<file path="src/rtl/instr_fetch_pkg.sv">
// Shared definitions for the BIP fetch stage: default widths, opcodes and fetch FSM states.
package instr_fetch_pkg;

    localparam int unsigned ADDR_BUS    = 11;
    localparam int unsigned DATA_SIZE   = 16;
    localparam int unsigned OPCODE_BITS = 5;
    localparam int unsigned COUNT_W     = 16;

    typedef enum logic [OPCODE_BITS-1:0] {
        OP_HLT  = 5'd0,
        OP_STO  = 5'd1,
        OP_LD   = 5'd2,
        OP_LDI  = 5'd3,
        OP_ADD  = 5'd4,
        OP_ADDI = 5'd5,
        OP_SUB  = 5'd6,
        OP_SUBI = 5'd7
    } opcode_e;

    typedef enum logic {
        ST_RUN  = 1'b0,
        ST_HALT = 1'b1
    } state_e;

    // Increment that sticks at all-ones instead of wrapping.
    function automatic logic [COUNT_W-1:0] sat_inc(input logic [COUNT_W-1:0] v);
        return (v == {COUNT_W{1'b1}}) ? v : v + COUNT_W'(1);
    endfunction

endpackage

</file>
<file path="src/rtl/pc_reg.sv">
// Program counter register: load has priority over increment, otherwise holds; wraps modulo 2^W.
module pc_reg
    import instr_fetch_pkg::*;
#(
    parameter int unsigned W = ADDR_BUS
) (
    input  logic         clk,
    input  logic         rst_n,
    input  logic         inc,
    input  logic         load,
    input  logic [W-1:0] load_val,
    output logic [W-1:0] pc
);

    always_ff @(posedge clk or negedge rst_n) begin
        if (!rst_n) begin
            pc <= '0;
        end else if (load) begin
            pc <= load_val;
        end else if (inc) begin
            pc <= pc + W'(1);
        end
    end

endmodule

</file>
<file path="src/rtl/instr_fetch.sv">
// BIP fetch stage: drives Prog_Mem address from the PC, registers the returned word and
// hands it to execute over valid/ready, with branch redirect, HLT stop and retire count.
module instr_fetch
    import instr_fetch_pkg::*;
#(
    parameter int unsigned addr_bus    = ADDR_BUS,
    parameter int unsigned data_size   = DATA_SIZE,
    parameter int unsigned opcode_bits = OPCODE_BITS
) (
    input  logic                   Clk,
    input  logic                   Reset,
    output logic [addr_bus-1:0]    Addr,
    input  logic [data_size-1:0]   Data,
    output logic                   Instr_Valid,
    input  logic                   Instr_Ready,
    output logic [opcode_bits-1:0] Opcode,
    output logic [addr_bus-1:0]    Operand,
    output logic [addr_bus-1:0]    Pc_Out,
    input  logic                   Branch_En,
    input  logic [addr_bus-1:0]    Branch_Target,
    output logic                   Halted,
    output logic [COUNT_W-1:0]     Instr_Count
);

    state_e                 state_q;
    state_e                 state_d;
    logic [data_size-1:0]   ir_q;
    logic [addr_bus-1:0]    pc_out_q;
    logic [addr_bus-1:0]    pc;
    logic                   valid_q;
    logic                   valid_d;
    logic                   halted_q;
    logic                   halted_d;
    logic [COUNT_W-1:0]     count_q;
    logic                   accept;
    logic                   is_hlt;
    logic                   pc_inc;
    logic                   pc_load;
    logic                   ir_load;
    logic                   count_en;

    pc_reg #(
        .W (addr_bus)
    ) u_pc_reg (
        .clk      (Clk),
        .rst_n    (Reset),
        .inc      (pc_inc),
        .load     (pc_load),
        .load_val (Branch_Target),
        .pc       (pc)
    );

    assign accept = valid_q & Instr_Ready;
    assign is_hlt = (ir_q[data_size-1 -: opcode_bits] == opcode_bits'(OP_HLT));

    always_ff @(posedge Clk or negedge Reset) begin
        if (!Reset) begin
            state_q <= ST_RUN;
        end else begin
            state_q <= state_d;
        end
    end

    // Next-state and datapath controls; a branch squashes whatever is held, even if accepted.
    always_comb begin
        state_d  = state_q;
        valid_d  = valid_q;
        halted_d = halted_q;
        pc_inc   = 1'b0;
        pc_load  = 1'b0;
        ir_load  = 1'b0;
        count_en = 1'b0;
        case (state_q)
            ST_RUN: begin
                if (Branch_En) begin
                    pc_load = 1'b1;
                    valid_d = 1'b0;
                end else begin
                    count_en = accept;
                    if (accept && is_hlt) begin
                        valid_d  = 1'b0;
                        halted_d = 1'b1;
                        state_d  = ST_HALT;
                    end else if (!valid_q || accept) begin
                        ir_load = 1'b1;
                        pc_inc  = 1'b1;
                        valid_d = 1'b1;
                    end
                end
            end
            ST_HALT: begin
                state_d = ST_HALT;
            end
            default: begin
                state_d = ST_RUN;
            end
        endcase
    end

    // Instruction register and the address it came from.
    always_ff @(posedge Clk or negedge Reset) begin
        if (!Reset) begin
            ir_q     <= '0;
            pc_out_q <= '0;
        end else if (ir_load) begin
            ir_q     <= Data;
            pc_out_q <= pc;
        end
    end

    always_ff @(posedge Clk or negedge Reset) begin
        if (!Reset) begin
            valid_q  <= 1'b0;
            halted_q <= 1'b0;
        end else begin
            valid_q  <= valid_d;
            halted_q <= halted_d;
        end
    end

    always_ff @(posedge Clk or negedge Reset) begin
        if (!Reset) begin
            count_q <= '0;
        end else if (count_en) begin
            count_q <= sat_inc(count_q);
        end
    end

    assign Addr        = pc;
    assign Instr_Valid = valid_q;
    assign Opcode      = ir_q[data_size-1 -: opcode_bits];
    assign Operand     = ir_q[addr_bus-1:0];
    assign Pc_Out      = pc_out_q;
    assign Halted      = halted_q;
    assign Instr_Count = count_q;

endmodule

</file>
<file path="config.mk">
export PLATFORM = ihp-sg13g2
export DESIGN_NAME = instr_fetch
export DESIGN_NICKNAME = d
export VERILOG_FILES = /design/src/rtl/instr_fetch_pkg.sv /design/src/rtl/pc_reg.sv /design/src/rtl/instr_fetch.sv
export SDC_FILE = /design/constraint.sdc
export NUM_CORES = 1
export LEC_CHECK = 0
export BUFFER_PORTS_ARGS = -buffer_cell sg13g2_buf_2
export CAP_MARGIN = 20
export CORE_UTILIZATION = 45
export CTS_CLUSTER_DIAMETER = 100
export DETAILED_ROUTE_END_ITERATION = 6
export PLACE_DENSITY = 0.78
export REMOVE_ABC_BUFFERS = 1
export SYNTH_ARGS = -nofsm -noshare
export SYNTH_HDL_FRONTEND = slang
export SYNTH_SLANG_ARGS = --single-unit
</file>
<file path="constraint.sdc">
create_clock -name Clk -period 1.5 [get_ports Clk]
set_input_delay 0.15 -clock Clk [delete_from_list [all_inputs] [get_ports Clk]]
set_output_delay 0.15 -clock Clk [all_outputs]
set_load 0.02 [all_outputs]
</file>
# Word level (Yosys, flattened, before mapping)
# Cells that the tools add are included.
[word_totals] in_bits=31 out_inout_bits=56 ff_bits=57
[classes] mux=16 reduce_logical=9 n_addsub=2 eq_ne=1 bitwise_logic=4
[op_table] operator="$mux W11" count=2
[op_table] operator="$add A16 B1 Y16 const B" count=1
[op_table] operator="$eq A16 B16 Y1 const B" count=1
[op_table] operator="$mux W1" count=13
[op_table] operator="$add A11 B1 Y11 const B" count=1
[op_table] operator="$logic_not A5 Y1" count=1
[op_table] operator="$reduce_and A2 Y1" count=2
[op_table] operator="$not A1 Y1" count=3
[op_table] operator="$reduce_and A3 Y1" count=1
[op_table] operator="$reduce_bool A3 Y1" count=1
[op_table] operator="$pmux W1 S2" count=1
[op_table] operator="$reduce_bool A2 Y1" count=1
[op_table] operator="$and A1 B1 Y1" count=1
[op_table] operator="$logic_and A1 B1 Y1" count=1
[op_table] operator="$logic_not A1 Y1" count=1
[op_table] operator="$logic_or A1 B1 Y1" count=1

# Logic depth before layout (Yosys ltp)
# Gate-level depths: netlist (run 1).
[logic_depth] depth_word=8 ltp_mapped=7 mapped_depth_nobuf=5

# Hierarchy
# Synthesis (run 1) repeated with hierarchy kept, for this count alone.
[unflattened] cells_unflattened=210 area_unflattened_um2=4575.9
[by_module_without_submodules] module="instr_fetch" cells_each=149 area_each_um2=3541.7 instances=1 seq_area_each_um2=2253.5
[by_module_without_submodules] module="pc_reg" cells_each=61 area_each_um2=1034.2 instances=1 seq_area_each_um2=538.9

# Worst setup path before layout (run 1)
# Ideal clock, no wire load.
[synth_path] path_type="reg2reg" from="register count_q[4], in the netlist Instr_Count[4]" to="register count_q[13], in the netlist Instr_Count[13]" setup_slack_ns=0.250 required_time_ns=1.378 period_less_slack_ns=1.250 arrival_time_ns=1.128 n_path_buf=0 path_stages_with_launch=6 setup_time_ns=0.122 cell_sequence="dfrbpq_1 -> nand4_1 -> nor4_2 -> nand3_1 -> nor3_1 -> mux2_1"
[synth_via] elab_chain_len=3 word_cells_on_any_way=4 cone_classes="add/sub (1); eq/ne (1); bitwise (1); reduce/logical (1)"
[synth_lines] element="start: declaration" line="instr_fetch.sv:34" rtl="logic [COUNT_W-1:0] count_q;"
[synth_lines] element="start signal: assignment" line="instr_fetch.sv:125" rtl="count_q <= sat_inc(count_q);"
[synth_lines] element="branches (longest 3 deep; another with $add A16 B1 Y16)"
# Parallel ways; which one is timed is not known.
# A chain may end at the register's enable or synchronous reset.

# Worst setup path after layout (run 1)
[layout_path] from="register count_q[2], in the netlist Instr_Count[2]" to="register count_q[14], in the netlist Instr_Count[14]"
# Same word-level chain as after synthesis.

==> results of run 1 <==
[report_power, final]
group	internal, W	switching [W]
Clock	0.000815	0.000437
Sequential	0.00205	0.0000183
Combinational	0.0000802	0.0000690
Total	0.00295	0.000525
[worst min-delay path, stage by stage]
cell and delay, ns:
buf_2 0.05, a22oi_1 0.06, nand2_1 0.04
[stage by stage]
| step | hold WS [ns] | total power (W) | instance area (um2) |
|---|---|---|---|
| 2_1_floorplan | 0.232 | 0.00212 | 4610 |
| 3_3_place_gp | 0.271 | 0.00220 | 5510 |
| 3_5_place_dp | 0.274 | 0.00220 | 5510 |
| 4_1_cts | 0.00115 | 0.00348 | 6110 |
| 5_1_grt | 0.00153 | 0.00359 | 6320 |
| 6_report | 0.0294 | 0.00347 | 6320 |
[logic make-up after synthesis]
family | Yosys count
buffers and inverters | 18
DFF | 57
muxes | 26
xor gates and xnor gates | 9
AOI/OAI and AO/OA | 34
and+or+nand+nor | 92
[worst min-delay path by stage]
stage,start,endpoint,slack [ns],cells past startpoint
3_3_place_gp,Halted,Halted,0.27,2
3_5_place_dp,Halted,Halted,0.27,2
5_1_grt,Branch_Target[6],u_pc_reg.pc[6],0.002,3
4_1_cts,Data[2],ir_q[2],0.001,2
6_report,Branch_Target[6],u_pc_reg.pc[6],0.03,3
2_1_floorplan,Branch_En,state_q,0.23,1
[synthesized netlist by cell type, types with 3 or more instances]
cell       n
buf_2      3
nand2b_1   3
nand2_1   23
mux2_1    26
xnor2_1    8
nand4_1    7
and2_1     3
nor2b_1    4
o21ai_1   16
nor2_1    18
nand3_1   10
dfrbpq_1  57
a22oi_1    6
a21oi_1   10
or2_1      4
nor3_1    10
inv_1     12
[repair_timing]
item | in CTS | in global routing
resized for setup | 0 | 0
setup buffers | 0 | 2
setup endpoints to repair | 0 | 1
hold buffers | 10 | 12
hold endpoints to repair | 10 | 12
[routing by layer]
layer / global-route usage (%) / vias up / part of all wire, %
Metal4: 0 / 0 / 1.3
Metal1: - / 1162 / -
Metal5: 0 / - / 0
Metal3: 10.8 / 23 / 44
Metal2: 17.7 / 1015 / 55
[layout make-up]
cell class,instances,area (um2)
clock buffers,17,392
clock inverters,7,38.1
inverters,12,65.3
flip-flops and latches,57,2790
fillers,490,3640
repair buffers,127,1280
multi-input cells,161,1750
==> out/metrics.cfg, run 1 <==
[critical_path]
cp.depth = 6
cp_cell_sequence = nand4_1, nor4_2, nand3_1, buf_1, nor2_1, mux2_1
cpMaxStageDelayCell = nor4_2
arrival_ns = 1.57
worstSetupEndpointType = flop
cp_max_fo = 5
setup.worst_path.end = Instr_Count[14]
r2r_end = Instr_Count[14]
r2r_cells = 6
cpLargestDelayFamily = simple AND/OR/NAND/NOR gates
critPathLaunch = Instr_Count[2]
slowest_delay_ns = 0.26
cp-start-kind = flop
cp.buffers_inverters = 1
required_ns = 1.71
rr_startpoint = Instr_Count[2]
rrSetupSlack_ns = 0.14
criticalPathCategory = flop to flop

[floorplan]
initial_core_util_pct = 47.0
die_area_um2 = 18700
die_h_um = 137
rows = 26
die_x_um = 137
nWellTaps = 0
design.core.area_um2 = 9950
io_pins = 87

[routing]
num_vias = 2200
dr_wl_metal4_um = 125
drt-pass1-iter-count = 4
wl_um = 9420
wl_per_cell_um = 24.7
drt_iter0_markers = 97
wl_metal2_um = 5160
drc = 0
wl_metal3_um = 4130
vias_per_cell = 5.77
detail-route-antenna-nets = 0

[synthesis]
synth-main-ff-cell = dfrbpq_1
yosys.area.top_type = dfrbpq_1
ys_ff_latch = 57
syn_inst = 236
synth.avg_cell_area_um2 = 19.8
synth-xor-area-share_pct = 2.80
ys_seq_area_share_pct = 59.7
synth_warnings = 1
muxShareOfSynthArea_pct = 10.1
synth_comb_area_leader = simple AND/OR/NAND/NOR gates
synth_area_um2 = 4670
synth_area_leaders = dfrbpq_1 60%, mux2_1 10%, nand2_1 3.6%
ys_types = 28
synth-compound-area-share_pct = 7.02
yosys.area_share.simple_pct = 17.5
synth_top_area_share_pct = 59.7

[global_route]
grt.total_usage_pct = 6.92
grt_pass1_wl_um = 14500
grt_pass1_vias = 2257
antenna_found_initial = 0
grt_max_degree = 17
grt_overflow = 0

[timing]
skew_ns = 0.00878
finalCriticalPeriod_ns = 1.36
drv_fanout = 1
slew_headroom_pct = 89.3
rsz0062_at_grt = no
fin_setup_tns_ns = 0
tightest_slew_ns = 0.269
fmax_ghz = 0.737
fin_ws_ns = 0.143
fin_crit_sh_pct = 90.5
slew_viol_final = 0
setup_viol = 0
finalHoldViolations = 0

[finish]
final_net_count = 407
final_cell_mix = 87 x buf_2, 57 x dfrbpq_1, 26 x mux2_1
final_layout_size_suffix_gt1_share_pct = 27.8
n_antenna_cell = 0
layout_commonest_cell = buf_2
area_growth_syn_to_layout_pct = 35.2
final_core_util_pct = 63.5
final_cells = 381

[clock_network]
clk_pin_slew_ns = 0.03
cts_made_buffers = 17
clk_latency_ns = 0.33
cts_sinks = 57
cts-root-buf = buf_4
ctsLongestPathBuffers = 2
htreeDepth = 4
cts_tree = done

[pwr]
powerDensity_nw_per_um2 = 550
p_leak_nw = 274
vdd.ir_drop.worst_v = 0.00667

[placement]
dpl_worst_slack_ns = 0.160
dp_hpwl_um = 7150
port_buffers = 86
numPlacedInstances = 333
gp_congestion = 0.527

[run_status]
violations = fanout limit
status = finished with violations

[run]
drv_cap = 0

[worst_hold_path]
hold_class = input port to flop

Note: power is estimated with default switching activity, not from simulation.
==> run 2, diff against run 1 <==
--- a/config.mk
+++ b/config.mk
@@ -11,7 +11,6 @@
 export CTS_CLUSTER_DIAMETER = 100
 export DETAILED_ROUTE_END_ITERATION = 6
 export PLACE_DENSITY = 0.78
-export REMOVE_ABC_BUFFERS = 1
 export SYNTH_ARGS = -nofsm -noshare
 export SYNTH_HDL_FRONTEND = slang
 export SYNTH_SLANG_ARGS = --single-unit
==> out/metrics.cfg, run 2 (synthesized netlist as in run 1, its figures left out) <==
[routing]
wl_metal3_um = 4290  ; was 4130 um
vias_per_cell = 5.75  ; was 5.77
highest_layer = Metal4  ; unchanged
dr_wl_metal4_um = 189  ; was 125 um
wl_per_cell_um = 25.5  ; was 24.7 um
drt-pass1-iter-count = 4  ; unchanged
wl_metal2_um = 5100  ; was 5160 um
num_vias = 2155  ; was 2200
detail-route-antenna-nets = 0  ; unchanged
wl_um = 9580  ; was 9420 um
drt_iter0_markers = 128  ; was 97
drc = 0  ; unchanged

[timing]
finalHoldViolations = 0  ; unchanged
drv_fanout = 1  ; unchanged
fmax_ghz = 0.733  ; was 0.737 GHz
fin_setup_tns_ns = 0  ; unchanged
skew_ns = 0.00473  ; was 0.00878 ns
slew_headroom_pct = 89.2  ; was 89.3%
slew_viol_final = 0  ; unchanged
finalCriticalPeriod_ns = 1.36  ; about the same
tightest_slew_ns = 0.270  ; was 0.269 ns
setup_viol = 0  ; unchanged
fin_crit_sh_pct = 90.9  ; was 90.5%
rsz0062_at_grt = no  ; unchanged

[clock_network]
clk_pin_slew_ns = 0.03  ; about the same
cts_repair_resize_count = 0  ; unchanged
cts_made_buffers = 17  ; unchanged
htreeDepth = 4  ; unchanged
clk_latency_ns = 0.33  ; about the same
cts_setup_buffers = 0  ; unchanged
hold_buffers = 10  ; unchanged
ctsLongestPathBuffers = 2  ; unchanged
cts-root-buf = buf_4  ; unchanged
cts_sinks = 57  ; unchanged
cts_tree = done  ; unchanged

[critical_path]
r2r_cells = 5  ; was 6
required_ns = 1.69  ; was 1.71 ns
cp_cell_sequence = nand4_1, nor4_2, nand3_1, nor3_1, xnor2_1  ; was nand4_1, nor4_2, nand3_1, buf_1, nor2_1, mux2_1
cp.buffers_inverters = 0  ; was 1
cp.depth = 5  ; was 6
cp-start-kind = flop  ; unchanged
cpLargestDelayFamily = simple AND/OR/NAND/NOR gates  ; unchanged
worstSetupEndpointType = flop  ; unchanged
arrival_ns = 1.56  ; was 1.57 ns
cpMaxStageDelayCell = nor4_2  ; unchanged
criticalPathCategory = flop to flop  ; unchanged
slowest_delay_ns = 0.26  ; about the same
cp_max_fo = 5  ; unchanged

[synthesis]
syn_nets = 267

[floorplan]
initial_core_util_pct = 47.0  ; unchanged
design.core.area_um2 = 9950  ; unchanged
rows = 26  ; unchanged
die_area_um2 = 18700  ; unchanged
die_h_um = 137  ; unchanged
nWellTaps = 0  ; unchanged
io_pins = 87  ; unchanged
die_x_um = 137  ; unchanged

[finish]
final_core_util_pct = 62.4  ; was 63.5%
stdcell_area_um2 = 6220  ; was 6320 um2
area_growth_syn_to_layout_pct = 33.0  ; was 35.2%
final_layout_size_suffix_gt1_share_pct = 28.3  ; was 27.8%
layout_commonest_cell = buf_2  ; unchanged
num-fill-cells = 499  ; was 490
final_net_count = 401  ; was 407
final_cell_mix = 86 x buf_2, 57 x dfrbpq_1, 26 x mux2_1  ; was 87 x buf_2, 57 x dfrbpq_1, 26 x mux2_1
n_antenna_cell = 0  ; unchanged

[run_status]
violations = fanout limit  ; unchanged
status = finished with violations  ; unchanged

[global_route]
grt_pass1_vias = 2284  ; was 2257
grt_max_degree = 17  ; unchanged
grt.total_usage_pct = 7.31  ; was 6.92%
grt_pass1_wl_um = 15300  ; was 14500 um
grt_overflow = 0  ; unchanged
antenna_found_initial = 0  ; unchanged

[placement]
dp_hpwl_um = 7340  ; was 7150 um
port_buffers = 86  ; unchanged
placed_cell_area_um2 = 5540  ; was 5510 um2
gp_congestion = 0.510  ; was 0.527

[run]
drv_cap = 0  ; unchanged

[worst_hold_path]
min_path_cells = 2  ; was 3
hold_class = input port to flop  ; unchanged

[pwr]
vdd.ir_drop.worst_v = 0.00705  ; was 0.00667 V
p_leak_nw = 277  ; was 274 nW
powerDensity_nw_per_um2 = 559  ; was 550 nW/um2

==> run 2: cell types whose count changed in the layout (fill, tap and decap cells not counted) <==
cell           change
dlygate4sd3_1      -7
buf_1              +1
buf_4              +1
buf_2              -1
==> run 2: path summary, 6_finish.rpt <==
path	start	end	slack, ns
setup / recovery	Instr_Count[2]	Instr_Count[12]	0.14
hold / removal	Data[2]	ir_q[2]	0.02
setup reg to reg	Instr_Count[2]	Instr_Count[12]	0.14
hold reg to reg	Pc_Out[5]	Pc_Out[5]	0.29
max in group asynchronous	Reset	ir_q[0]	0.94
min in group asynchronous	Reset	Instr_Count[7]	0.04
==> run 2: worst reg2reg max path, stage delays in order (launching register included) <==
cell and delay (ns):
dfrbpq_1 0.23, nand4_1 0.21, nor4_2 0.26, nand3_1 0.21, nor3_1 0.20, xnor2_1 0.13
==> run 2: area by class of cell <==
cell class              instances  area [um2]  area share (%)
clock buffers                  17         392            6.30
inverters                      12        65.3            1.05
flip-flops and latches         57        2790            44.9
repair buffers                121        1180            18.9
multi-input cells             161        1750            28.2
clock inverters                 7        38.1           0.613
==> run 2: metrics by stage <==
stage | instances | hold WS (ns) | setup WS, ns | power, W
after CTS | 370 | 0.00173 | 0.159 | 0.00349
after floorplan | 236 | 0.246 | 0.250 | 0.00213
after detailed placement | 336 | 0.278 | 0.176 | 0.00220
final | 375 | 0.0192 | 0.137 | 0.00347
after global placement | 336 | 0.274 | 0.211 | 0.00220
after global routing | 375 | 0.00133 | 0.0325 | 0.00358
==> run 2: where the power goes <==
| group | internal, W | switching (W) | total [W] |
|---|---|---|---|
| Sequential | 0.00205 | 0.0000188 | 0.00207 |
| Combinational | 0.0000708 | 0.0000682 | 0.000139 |
| Clock | 0.000815 | 0.000447 | 0.00126 |
| Total | 0.00294 | 0.000534 | 0.00347 |
==> run 2: per-layer routing <==
metal   vias to the layer above  track usage, %
Metal5                        -               0
Metal4                        0               0
Metal3                       33            11.4
Metal2                      976            18.8
Metal1                     1146               -
